`src/rtl/calc_mem_pkg.sv`:
```
// calc_mem_pkg
//   Shared definitions for the calculator Memory request path: the sequencer
//   state encoding and the Memory rw encoding used by the Memory block,
//   the controller and the benches.
package calc_mem_pkg;

   typedef enum logic [1:0] {
      IDLE    = 2'd0,
      WR      = 2'd1,
      RD_REQ  = 2'd2,
      RD_WAIT = 2'd3
   } mem_ctrl_state_t;

   localparam logic MEM_RD = 1'b0;
   localparam logic MEM_WR = 1'b1;

endpackage

```
`src/rtl/calc_mem_ctrl.sv`:
```
// calc_mem_ctrl
//   Request sequencer in front of the calculator Memory block. Takes one
//   read/write request at a time and drives a one-cycle Memory strobe.
//   Read data is captured and returned with a one-cycle rd_valid pulse.
//   An internal auto-increment pointer lets a producer stream into
//   consecutive words.
//
//   Handshake: a request transfers on a posedge where req_valid && req_ready.
//   req_ready is high only in IDLE. Every request field is captured on that
//   edge, so the requester may change req_* freely afterwards.
//
// Ports
//   clk, reset             clock; asynchronous active-low reset
//   req_valid/req_ready    request handshake
//   req_rw, req_auto       1 = write / 1 = use the internal pointer as address
//   req_addr, req_data     explicit address and write data
//   ptr_clr                synchronous clear of the auto-increment pointer
//   mem_din/addr/rw/valid  Memory port; mem_valid is a one-cycle strobe
//   mem_dout               Memory read data, valid the cycle after a read strobe
//   rd_data, rd_valid      captured read data and its one-cycle update pulse
//   ptr                    current auto-increment pointer
//   state                  current FSM state (debug visibility)
module calc_mem_ctrl
   import calc_mem_pkg::*;
#(
   parameter int DATA_W = 32,
   parameter int ADDR_W = 8
) (
   input  logic              clk,
   input  logic              reset,
   input  logic              req_valid,
   output logic              req_ready,
   input  logic              req_rw,
   input  logic              req_auto,
   input  logic [ADDR_W-1:0] req_addr,
   input  logic [DATA_W-1:0] req_data,
   input  logic              ptr_clr,
   output logic [DATA_W-1:0] mem_din,
   output logic [ADDR_W-1:0] mem_addr,
   output logic              mem_rw,
   output logic              mem_valid,
   input  logic [DATA_W-1:0] mem_dout,
   output logic [DATA_W-1:0] rd_data,
   output logic              rd_valid,
   output logic [ADDR_W-1:0] ptr,
   output mem_ctrl_state_t   state
);

   logic accept;

   assign req_ready = (state == IDLE);
   assign accept    = req_valid && (state == IDLE);

   always_ff @(posedge clk or negedge reset) begin
      if (!reset) begin
         state     <= IDLE;
         mem_din   <= '0;
         mem_addr  <= '0;
         mem_rw    <= MEM_RD;
         mem_valid <= 1'b0;
         rd_data   <= '0;
         rd_valid  <= 1'b0;
         ptr       <= '0;
      end else begin
         // Strobes default low; only the accept edge raises mem_valid.
         mem_valid <= 1'b0;
         rd_valid  <= 1'b0;

         // A clear coinciding with an accepted auto request: the request
         // uses address 0, so the pointer moves past it to 1.
         if (ptr_clr)
            ptr <= (accept && req_auto) ? ADDR_W'(1) : '0;
         else if (accept && req_auto)
            ptr <= ptr + 1'b1;

         case (state)
            IDLE: begin
               if (req_valid) begin
                  mem_addr  <= req_auto ? (ptr_clr ? '0 : ptr) : req_addr;
                  mem_rw    <= req_rw;
                  mem_valid <= 1'b1;
                  if (req_rw == MEM_WR) begin
                     mem_din <= req_data;
                     state   <= WR;
                  end else begin
                     state   <= RD_REQ;
                  end
               end
            end
            WR:      state <= IDLE;
            RD_REQ:  state <= RD_WAIT;
            RD_WAIT: begin
               rd_data  <= mem_dout;
               rd_valid <= 1'b1;
               state    <= IDLE;
            end
            default: state <= IDLE;
         endcase
      end
   end

endmodule

```
`config.mk`:
```
export PLATFORM = asap7
export DESIGN_NAME = calc_mem_ctrl
export DESIGN_NICKNAME = d
export VERILOG_FILES = /design/src/rtl/calc_mem_pkg.sv /design/src/rtl/calc_mem_ctrl.sv
export SDC_FILE = /design/constraint.sdc
export NUM_CORES = 1
export LEC_CHECK = 0
export ABC_AREA = 1
export BUFFER_PORTS_ARGS = -buffer_cell BUFx2_ASAP7_75t_R
export CAP_MARGIN = 5
export CORE_MARGIN = 2.5
export CORE_UTILIZATION = 30
export CORNER = BC
export CTS_CLUSTER_DIAMETER = 40
export CTS_CLUSTER_SIZE = 40
export DETAILED_ROUTE_END_ITERATION = 10
export RECOVER_POWER = 50
export SYNTH_ARGS = -nofsm -noshare
export SYNTH_HDL_FRONTEND = slang
export SYNTH_SLANG_ARGS = --single-unit
```
`constraint.sdc`:
```
# times in ps, capacitances in fF
create_clock -name clk -period 176 [get_ports clk]
set_input_delay 35.2 -clock clk [delete_from_list [all_inputs] [get_ports clk]]
set_output_delay 35.2 -clock clk [all_outputs]
set_load 2 [all_outputs]
```
# == Word level (Yosys, flattened, before mapping) ==
# Index checks and enable logic that the tools add are counted.
# word_totals
regBits,85
output_inout_bits,86
word_cells,31
# classes
n_addsub,1
n_eq_ne,4
mux,11
n_reduce_logical,7
# op_table
op,count
2-to-1 mux 8 bit,4
"adder 8 x 1 -> 8 bit, second input constant",1
case mux 2 bit (3 select lines),1
"equality test 2 bit, second input constant",2
2-to-1 mux 1 bit,4
2-to-1 mux 2 bit,2
AND reduction 3 bit,1
"equality test 2 x 1 -> 1 bit, second input constant",1
logical AND 1 bit,2
zero test 2 bit,1
"inequality test 2 bit, second input constant",1
AND reduction 2 bit,1
nonzero test 2 bit,1
OR reduction 2 bit,1

# == Longest topological paths before layout ==
# Gate-level depths: netlist (run 1).
# depth
word_depth,5
ltp_mapped,6
depth_no_buf,6

# == Worst setup path after synthesis (run 1) ==
# OpenSTA, ideal clock, no wires.
# synth_timing
path_type,flip-flop to flip-flop
start,reg state[0]
end,reg ptr[5]
setup_ps,14.9
arrival_time_ps,147.1
slack_ps,14.0
stages_incl_launch_ff,7
path_buffers,0
period_less_slack_ps,162.0
path_cell_list,DFFASRHQNx1 -> NAND2x2 -> NOR2x2 -> NAND2x2 -> NOR2x2 -> AO21x1 -> NOR2x1
# synth_via
elab_chain_len,4
# synth_rtl
element,line,text
start: declaration,calc_mem_ctrl.sv:46,output mem_ctrl_state_t state
start signal: assignment,calc_mem_ctrl.sv:56,state <= IDLE;
start signal: assignment,calc_mem_ctrl.sv:84,state <= WR;
start signal: assignment,calc_mem_ctrl.sv:86,state <= RD_REQ;
zero test 2 bit,calc_mem_ctrl.sv:52,assign accept = req_valid && (state == IDLE);
logical AND 1 bit,calc_mem_ctrl.sv:52,
logical AND 1 bit,calc_mem_ctrl.sv:73,else if (accept && req_auto)
nonzero test 2 bit (no source line),n/a,
end signal: assignment,calc_mem_ctrl.sv:72,ptr <= (accept && req_auto) ? ADDR_W'(1) : '0;
end signal: assignment,calc_mem_ctrl.sv:74,ptr <= ptr + 1'b1;
end: declaration,calc_mem_ctrl.sv:45,"output logic [ADDR_W-1:0] ptr,"
# No other way between the ends.
# A chain may end at the register's enable or synchronous reset.

# == Final worst setup path (run 1) ==
# layout_timing
start,reg state[1]
end,out state[1]
# No word-level cell between the ends.

==> results of run 1 <==
## layout by cell type (no fill, tap or decap), drive strengths merged, types with 2 or more instances in the layout
cell	netlist	final
OA211	2	2
AND3	33	33
OAI21	5	5
AO22	7	7
NAND3	3	3
NAND2	14	14
BUF	20	238
AO21	75	75
DFFASRHQN	85	85
AOI21	4	4
TIEHI	1	85
INV	93	95
NOR2	54	54
## power by group through the flow
stage / logic (W) / clock network, W / registers (W)
6_report: 0.00163 / 0.000502 / 0.00130
3_3_place_gp: 0.00154 / 0 / 0.00131
5_1_grt: 0.00172 / 0.000533 / 0.00131
4_1_cts: 0.00161 / 0.000511 / 0.00130
2_1_floorplan: 0.00100 / 0 / 0.00130
3_5_place_dp: 0.00155 / 0 / 0.00132
## worst register-to-register path: cells and delay by family, from the launching register on
kind	cells	stage delay (ps)
and+or+nand+nor	5	75
DFF	1	50
buffers and inverters	1	16
AOI/OAI and AO/OA	1	19
## kinds of logic (layout without fill, tap and decap cells)
family	after synthesis	in the layout	share of synthesized area, %
xor+xnor	1	1	0.2810
other cells	1	85	0.07665
compound gates	94	94	15.53
buf+inv	113	333	10.12
flops	85	85	56.46
simple gates	107	107	17.53
## layout make-up
| cell class | instances | area (um^2) | share of cell area, % |
|---|---|---|---|
| Clock buffer | 13 | 1.735 | 2.128 |
| Clock inverter | 2 | 0.1604 | 0.1967 |
| Inverter | 93 | 4.199 | 5.149 |
| Multi-Input combinational cell | 202 | 19.09 | 23.40 |
| Sequential cell | 85 | 32.22 | 39.51 |
| Tap cell | 100 | 2.916 | 3.576 |
| Tie cell | 85 | 3.718 | 4.559 |
| Timing Repair Buffer | 225 | 17.51 | 21.47 |
## per-layer routing
metal | wire length, um | track usage (%) | share of wire (%) | vias to the layer above
M1 | - | - | - | 1748
M2 | 551 | 10.84 | 35 | 2354
M3 | 680 | 9.919 | 43 | 293
M4 | 239 | 4.020 | 15 | 98
M5 | 121 | 2.340 | 7.6 | 2
M6 | 0 | 0 | 0 | 2
M7 | 0 | 0 | 0 | -
## through the flow
step	worst slack (ps)	cell area, um^2	hold slack [ps]	power (W)
floorplan	14.04	60.74	18.30	0.002308
detailed placement	10.42	75.66	42.29	0.002868
global route	-4.789	81.55	3.630	0.003572
CTS	-1.900	80.61	4.766	0.003425
finish	1.395	81.55	4.420	0.003429
global placement	12.88	75.66	42.61	0.002848
## flip-flops by register name (all words and copies together), names as in the netlist
signal and cells:
mem_addr 8, mem_din 32, mem_rw 1, mem_valid 1
ptr 8, rd_data 32, rd_valid 1, state 2
## worst paths after layout
kind                                 startpoint                       to  slack (ps)  depth (start not counted)
max reg2reg                state[0]$_DFFE_PN0P_       ptr[5]$_DFFE_PN0P_           2                          7
min in group clk                   req_data[16]  mem_din[16]$_DFFE_PN0P_           7                          3
max in group asynchronous                 reset  mem_din[17]$_DFFE_PN0P_         107                          3
min reg2reg                  ptr[7]$_DFFE_PN0P_       ptr[7]$_DFFE_PN0P_          42                          1
min                                       reset  rd_data[30]$_DFFE_PN0P_           4                          2
max                        state[1]$_DFFE_PN0P_                 state[1]           1                          3
## what timing repair did
| item | in CTS | in global routing |
|---|---|---|
| hold buffers | 33 | 0 |
| endpoints found under the setup margin | 7 | 43 |
| pin swaps | 1 | 1 |
| setup buffers | 4 | 9 |
| gates resized for setup | 14 | 7 |
| endpoints found under the hold margin | 43 | 0 |
==> run metrics, run 1 <==
status=completed; Buf/Inv on CP=3; Final Hold Vio Count=0; cell chain of the critical path=BUFx3, INVx3, BUFx6f; Seq/Total Area, Yosys=56.46%; pwr dens=42050 mW/mm^2; Critical Path Start Type=flop; Cells after Synth=401; Non-Filler Instances=805; DIE WIDTH=18.79 um; Static Leak=36.58 nW; chip height=18.79 um; Crit path largest cell delay=52 ps; CP Data Arrival Time=139 ps; Hold Path Class=input port to async pin; part of the power in combinational logic=47.5%; Syn Area/Cell=0.1423 um^2; post-synthesis cell type count=23; maximum fanout along the worst path=2; synth top area cells=DFFASRHQNx1 56%, AO21x1 11%, NOR2x1 7.7%; top-area cell type share of the netlist area=56.46%; DRT Pass-1 Iters=3; clk_skew=3.059 ps; total routed wirelength=1.593 mm; GPL Wtd Cong=0.5509; commonest register cell after synthesis=DFFASRHQNx1; cts bufs inserted=9; CTS clock-pin slew for the worst setup and hold paths=19 ps; IR drop worst, VDD=8.323 mV; ratio of cells with drive above 1 in the final layout=37.02%; WL per Instance=1.979 um; initial detailed-routing violation count=73; clock power share=14.7%; Seq pwr share=37.8%; max cap viols=0; clock latency on the worst-skew pair=48 ps; DIE AREA=353.1 um^2; # IOs=164; DP HPWL=1.286 mm; Fmax=5727 MHz; Rows=50; Synthesis Warnings=1; CP required=141 ps; Core Region=185.2 um^2; Final Cycle Share=99.21%; Final min period=174.6 ps; CTS sink count=85; GRT Residual Overflow=0; number of global-route vias before repair=4385; Worst path top cell family by delay=flip-flops; Mapped Area=57.07 um^2; ant diodes=0; Slowest cell on crit path=DFFASRHQNx1; Crit Path Class=flop to output pin; net switching power=0.001252 W; Sw Ratio=36.51%; Setup TNS=0 ps; # DRC=0; Tot GR Track Use=5.468%; clk buf depth=2; antenna-violating nets left=0; H-tree depth=3; most frequent cell after synthesis=INVx1; Area Growth Syn to Fin=42.90%; ys async rst share=100.0%; Final #Nets=779; relative slew slack=76.84%; Fillers=946; number of instances in the placed design=744; P_int=0.002177 W; first-pass GRT wire length=2.418 mm; final max-slew violation count=0; final core utilization=44.04%; Synth Register Bits=85; via count=4497; commonest cells in the netlist=92 x INVx1, 85 x DFFASRHQNx1, 75 x AO21x1; Slew @ Worst Pin=74.10 ps; clock root cell=BUFx4; IO buf count=163; Final Setup Violations=0; Yosys top cell by area=DFFASRHQNx1; RSZ-0062 raised after global routing=true; Initial Utilization=30.82%; TritonCTS clock tree=done; Vias/cell=5.586; largest net degree at the start of global routing=36; crit end category=output pin
Note: power is estimated with default switching activity, not from simulation.
==> inputs of run 2 (changes only) <==
--- a/config.mk
+++ b/config.mk
@@ -15,6 +15,7 @@
 export CTS_CLUSTER_SIZE = 40
 export DETAILED_ROUTE_END_ITERATION = 10
 export RECOVER_POWER = 50
+export REMOVE_ABC_BUFFERS = 1
 export SYNTH_ARGS = -nofsm -noshare
 export SYNTH_HDL_FRONTEND = slang
 export SYNTH_SLANG_ARGS = --single-unit
==> run 2 against run 1 <==
  * Sequential share of layout area shrank 0.078 points
  * Critical path depth is the same
  * Critical path type unchanged
  * Register-to-register slack better by 4 ps
==> run metrics, run 2 (synthesized netlist as in run 1, its figures left out) <==
status=completed (unchanged); Initial Utilization=30.82% (unchanged); total routed wirelength=1.646 mm (was 1.593 mm); cts bufs inserted=9 (unchanged); initial detailed-routing violation count=76 (was 73); maximum fanout along the worst path=3 (was 2); Core Region=185.2 um^2 (unchanged); area of placed instances=75.51 um^2 (was 75.66 um^2); DIE WIDTH=18.79 um (unchanged); CP Data Arrival Time=139 ps (about the same); final max-slew violation count=0 (unchanged); RR Endpoint=mem_din[27]$_DFFE_PN0P_ (was ptr[5]$_DFFE_PN0P_); Slowest cell on crit path=DFFASRHQNx1 (unchanged); clock latency on the worst-skew pair=48 ps (about the same); GRT Residual Overflow=0 (unchanged); Finished Cell Area=81.71 um^2 (was 81.55 um^2); Area Growth Syn to Fin=43.18% (was 42.90%); GPL Wtd Cong=0.5303 (was 0.5509); Final Hold Vio Count=0 (unchanged); Final Cycle Share=98.93% (was 99.21%); DP HPWL=1.285 mm (was 1.286 mm); Final Setup Violations=0 (unchanged); CTS clock-pin slew for the worst setup and hold paths=19 ps (about the same); # DRC=0 (unchanged); most frequent cells in the layout=200 x BUFx2, 85 x DFFASRHQNx1, 85 x TIEHIx1, 84 x INVx1, 75 x AO21x1 (was 197 x BUFx2, 85 x INVx1, 85 x DFFASRHQNx1, 85 x TIEHIx1, 75 x AO21x1); TritonCTS clock tree=done (unchanged); number of global-route vias before repair=4195 (was 4385); largest net degree at the start of global routing=36 (unchanged); Vias/cell=5.697 (was 5.586); via count=4609 (was 4497); CP required=141 ps (about the same); CTS sink count=85 (unchanged); worst setup margin=1.875 ps (was 1.395 ps); Worst path top cell family by delay=flip-flops (unchanged); DP Worst Slack=11.51 ps (was 10.42 ps); RSZ-0062 raised after global routing=true (unchanged); chip height=18.79 um (unchanged); IR drop worst, VDD=7.396 mV (was 8.323 mV); Setup TNS=0 ps (unchanged); M2 wire length=626 um (was 551 um); antenna-violating nets left=0 (unchanged); first-pass GRT wire length=2.394 mm (was 2.418 mm); number of instances in the placed design=741 (was 744); M4 WL=280 um (was 239 um); Crit path largest cell delay=51 ps (was 52 ps); clk_skew=2.693 ps (was 3.059 ps); Final min period=174.1 ps (was 174.6 ps); crit end category=output pin (unchanged); Static Leak=36.82 nW (was 36.58 nW); Fillers=948 (was 946); DRT Pass-1 Iters=3 (unchanged); # IOs=164 (unchanged); H-tree depth=3 (unchanged); cell chain of the critical path=BUFx3, INVx3, BUFx6f (unchanged); most common cell after layout, fill and taps aside=BUFx2 (unchanged); Crit Path Class=flop to output pin (unchanged); relative slew slack=65.49% (was 76.84%); Non-Filler Instances=809 (was 805); Slew @ Worst Pin=110.4 ps (was 74.10 ps); clk buf depth=2 (unchanged); DIE AREA=353.1 um^2 (unchanged); WL per Instance=2.035 um (was 1.979 um); ant diodes=0 (unchanged); Fmax=5743 MHz (was 5727 MHz); IO buf count=163 (unchanged); max cap viols=0 (unchanged); Tot GR Track Use=5.494% (was 5.468%); Largest regs=mem_din (32), rd_data (32) (unchanged); pwr dens=41350 mW/mm^2 (was 42050 mW/mm^2); R2R setup slack=7 ps (was 2 ps); M3 wire len=639 um (was 680 um); Critical R2R Launch=state[0]$_DFFE_PN0P_ (unchanged); Critical Path Start Type=flop (unchanged); ratio of cells with drive above 1 in the final layout=37.66% (was 37.02%); Buf/Inv on CP=3 (unchanged); Rows=50 (unchanged); clock root cell=BUFx4 (unchanged); Hold Path Class=input port to async pin (unchanged); Worst R2R Path Depth=6 (was 7); Final #Nets=782 (was 779)
## run 2: stage by stage
stage,hold WS [ps],total power (W),util [%]
finish,3.636,0.003379,44.13
global route,0.6676,0.003523,44.13
CTS,1.833,0.003367,43.40
detailed placement,39.52,0.002871,40.78
global placement,39.56,0.002857,40.78
floorplan,18.30,0.002275,-
## run 2: layer usage
layer | global-route usage, % | up-vias
M7 | 0 | -
M6 | 0 | 2
M5 | 2.202 | 2
M4 | 4.053 | 78
M3 | 8.930 | 343
M2 | 12.24 | 2429
M1 | - | 1755
## run 2: worst min-delay path: cells and delay by family
| family | cells | cell delay, ps |
|---|---|---|
| buffers and inverters | 3 | 38 |
## run 2: timing repair
item                       4_1_cts  5_1_grt
setup endpoints to repair        7       21
hold buffers                    35        0
pin swaps                        1        2
gates resized for setup         14        4
setup buffers                    4       13
hold endpoints to repair        41        0
## run 2: final cells by class
| cell class | instances | area (um^2) | share of cell area [%] |
|---|---|---|---|
| clock buffer | 13 | 1.371 | 1.677 |
| clock inverter | 3 | 0.2333 | 0.2855 |
| inverter | 93 | 4.214 | 5.157 |
| multi-input combinational | 202 | 19.20 | 23.50 |
| sequential | 85 | 32.22 | 39.44 |
| tap | 100 | 2.916 | 3.569 |
| tie | 85 | 3.718 | 4.550 |
| timing repair buffer | 228 | 17.83 | 21.82 |
## run 2: worst max path at each step
stage | from | endpoint | slack, ps | cells after the start
after global routing | state[1]$_DFFE_PN0P_ | state[1] | -4 | 3
after CTS | ptr[6]$_DFFE_PN0P_ | ptr[6] | -1 | 2
after detailed placement | req_valid | ptr[2]$_DFFE_PN0P_ | 12 | 7
after global placement | req_valid | ptr[2]$_DFFE_PN0P_ | 13 | 7
final | state[1]$_DFFE_PN0P_ | state[1] | 2 | 3
after floorplan | state[0]$_DFFE_PN0P_ | rd_data[0]$_DFFE_PN0P_ | -87 | 3
## run 2: where the power goes
part           leakage [nW]  switching [W]  internal (W)
clock                  1.21       0.000250      0.000191
combinational          26.1       0.000838      0.000806
sequential             9.49       0.000171       0.00112
==> inputs of run 3 (changes only) <==
--- a/config.mk
+++ b/config.mk
@@ -7,13 +7,15 @@
 export LEC_CHECK = 0
 export ABC_AREA = 1
 export BUFFER_PORTS_ARGS = -buffer_cell BUFx2_ASAP7_75t_R
-export CAP_MARGIN = 5
+export CAP_MARGIN = 40
 export CORE_MARGIN = 2.5
-export CORE_UTILIZATION = 30
+export CORE_UTILIZATION = 51
 export CORNER = BC
 export CTS_CLUSTER_DIAMETER = 40
 export CTS_CLUSTER_SIZE = 40
 export DETAILED_ROUTE_END_ITERATION = 10
+export GPL_TIMING_DRIVEN = 0
+export PLACE_DENSITY = 0.82
 export RECOVER_POWER = 50
 export REMOVE_ABC_BUFFERS = 1
 export SYNTH_ARGS = -nofsm -noshare
==> run 3 against run 2 <==
  * The flow now finishes with violations (setup timing)
  * Design area is 1.6% lower
  * Critical path depth stayed put
  * Non-clock buffer count down 6
  * Setup slack worse by 4.1 ps
  * Flip-flop and latch count is the same
  * Critical path type unchanged
  * Critical endpoint is now state[0]
==> run metrics, run 3 (synthesized netlist as in run 1, its figures left out) <==
number of global-route vias before repair=4370 (was 4195); clk_skew=3.455 ps (was 2.693 ps); largest net degree at the start of global routing=47 (was 36); Static Leak=35.90 nW (was 36.82 nW); Largest regs=mem_din (32), rd_data (32) (unchanged); crit end category=output pin (unchanged); total routed wirelength=1.625 mm (was 1.646 mm); DP HPWL=1.179 mm (was 1.285 mm); ratio of cells with drive above 1 in the final layout=36.97% (was 37.66%); max cap viols=0 (unchanged); status=complete, but fails checks (was completed); Slew @ Worst Pin=151.2 ps (was 110.4 ps); Buf/Inv on CP=3 (unchanged); Slowest cell on crit path=DFFASRHQNx1 (unchanged); Crit path largest cell delay=54 ps (was 51 ps); CTS clock-pin slew for the worst setup and hold paths=28 ps (was 19 ps); GRT Residual Overflow=0 (unchanged); clock root cell=BUFx2 (was BUFx4); Fillers=550 (was 948); Final #Nets=781 (was 782); # IOs=164 (unchanged); cell chain of the critical path=BUFx3, INVx2, BUFx6f (was BUFx3, INVx3, BUFx6f); Core Region=108.0 um^2 (was 185.2 um^2); Area Growth Syn to Fin=40.96% (was 43.18%); # DRC=0 (unchanged); area of placed instances=74.17 um^2 (was 75.51 um^2); chip height=15.58 um (was 18.79 um); most frequent cells in the layout=205 x BUFx2, 85 x DFFASRHQNx1, 85 x TIEHIx1, 84 x INVx1, 75 x AO21x1 (was 200 x BUFx2, 85 x DFFASRHQNx1, 85 x TIEHIx1, 84 x INVx1, 75 x AO21x1); worst setup margin=-2.252 ps (was 1.875 ps); GPL Wtd Cong=0.5373 (was 0.5303); IO buf count=163 (unchanged); Critical Path Start Type=flop (unchanged); CP required=141 ps (about the same); M2 Usage GRT=15.07% (was 12.24%); clock latency on the worst-skew pair=47 ps (was 48 ps); WL per Instance=2.078 um (was 2.035 um); ant diodes=0 (unchanged); multi-input logic area=19.70 um^2 (was 19.20 um^2); via count=4678 (was 4609); H-tree depth=3 (unchanged); Non-Filler Instances=782 (was 809); DIE AREA=242.7 um^2 (was 353.1 um^2); M4 usage=4.794% (was 4.053%); IR drop worst, VDD=18.46 mV (was 7.396 mV); Vias/cell=5.982 (was 5.697); Reg area=32.22 um^2 (unchanged); Rows=38 (was 50); failing checks=setup timing; Crit Path Class=flop to output pin (unchanged); number of instances in the placed design=707 (was 741); CP Data Arrival Time=143 ps (was 139 ps); TritonCTS clock tree=done (unchanged); Hold Path Class=input port to flop (was input port to async pin); DIE WIDTH=15.58 um (was 18.79 um); clk buf depth=2 (unchanged); maximum fanout along the worst path=4 (was 3); antenna-violating nets left=0 (unchanged); RSZ-0062 raised after global routing=true (unchanged); Fmax=5610 MHz (was 5743 MHz); Final Cycle Share=101.3% (was 98.93%); Final min period=178.3 ps (was 174.1 ps); busiest grt layer=M2 (unchanged); first-pass GRT wire length=2.399 mm (was 2.394 mm); final max-slew violation count=0 (unchanged); most common cell after layout, fill and taps aside=BUFx2 (unchanged); CTS sink count=85 (unchanged); DRT Pass-1 Iters=4 (was 3); M3 Track Usage GR=13.57% (was 8.930%); Finished Cell Area=80.44 um^2 (was 81.71 um^2); Final Setup Violations=4 (was 0); Tot GR Track Use=7.753% (was 5.494%); cts bufs inserted=9 (unchanged); Worst path top cell family by delay=flip-flops (unchanged); Initial Utilization=52.82% (was 30.82%); relative slew slack=52.74% (was 65.49%); Final Hold Vio Count=0 (unchanged); pwr dens=41740 mW/mm^2 (was 41350 mW/mm^2); initial detailed-routing violation count=184 (was 76)
## run 3: what timing repair did
action | in CTS | in global routing
resized for setup | 17 | 2
pin swaps | 3 | 3
endpoints found under the hold margin | 74 | 0
setup buffers | 10 | 13
cloned | 4 | 1
hold buffers | 33 | 0
setup endpoints to repair | 78 | 30
## run 3: stage by stage
step                      hold slack, ps  worst slack (ps)  util, %  power (W)  setup TNS [ps]
final                              6.462            -2.252    74.45   0.003358          -8.165
after global routing               2.363            -8.924    74.45   0.003487          -38.69
after CTS                          4.882            -6.606    73.75   0.003332          -112.6
after detailed placement           42.58            -88.08    68.65   0.002837           -3475
after global placement             41.61            -111.0    67.71   0.002815           -6675
after floorplan                    18.30            -87.40        -   0.002275           -4782
## run 3: power by group
group	switching (W)	internal [W]	total, W
clock	0.000228	0.000155	0.000383
combinational	0.000867	0.000812	0.00168
sequential	0.000175	0.00112	0.00130
total	0.00127	0.00209	0.00336
## run 3: path summary, 6_finish.rpt
kind                                       from                      end  slack (ps)  depth (start not counted)
max                        state[0]$_DFFE_PN0P_                 state[0]          -2                          3
min                                 req_data[9]   mem_din[9]$_DFFE_PN0P_           6                          3
max reg2reg                state[0]$_DFFE_PN0P_  mem_din[17]$_DFFE_PN0P_          -2                          5
min reg2reg                  ptr[7]$_DFFE_PN0P_       ptr[7]$_DFFE_PN0P_          43                          1
max in group asynchronous                 reset  mem_din[27]$_DFFE_PN0P_          22                          4
min in group asynchronous                 reset   rd_data[3]$_DFFE_PN0P_          31                          3
## run 3: layout make-up
class | instances | share of cell area (%)
clock buffers | 13 | 1.559
clock inverters | 1 | 0.09063
inverters | 93 | 5.238
multi-input cells | 207 | 24.49
flip-flops and latches | 85 | 40.06
well taps | 76 | 2.755
tie cells | 85 | 4.622
repair buffers | 222 | 21.19
## run 3: routing by layer
layer  vias to the layer above  routed length [um]  part of all wire (%)
M7                           -                   0                     0
M6                           0                   0                     0
M5                           2                 165                    10
M4                         111                 262                    16
M3                         415                 688                    42
M2                        2394                 509                    31
M1                        1756                   -                     -
## run 3: worst reg2reg max path, stage by stage (launching register included)
cell         delay [ps]
DFFASRHQNx1          53
NAND2x2              14
BUFx3                21
NOR2x1               39
AND3x1               30
AO21x1               12
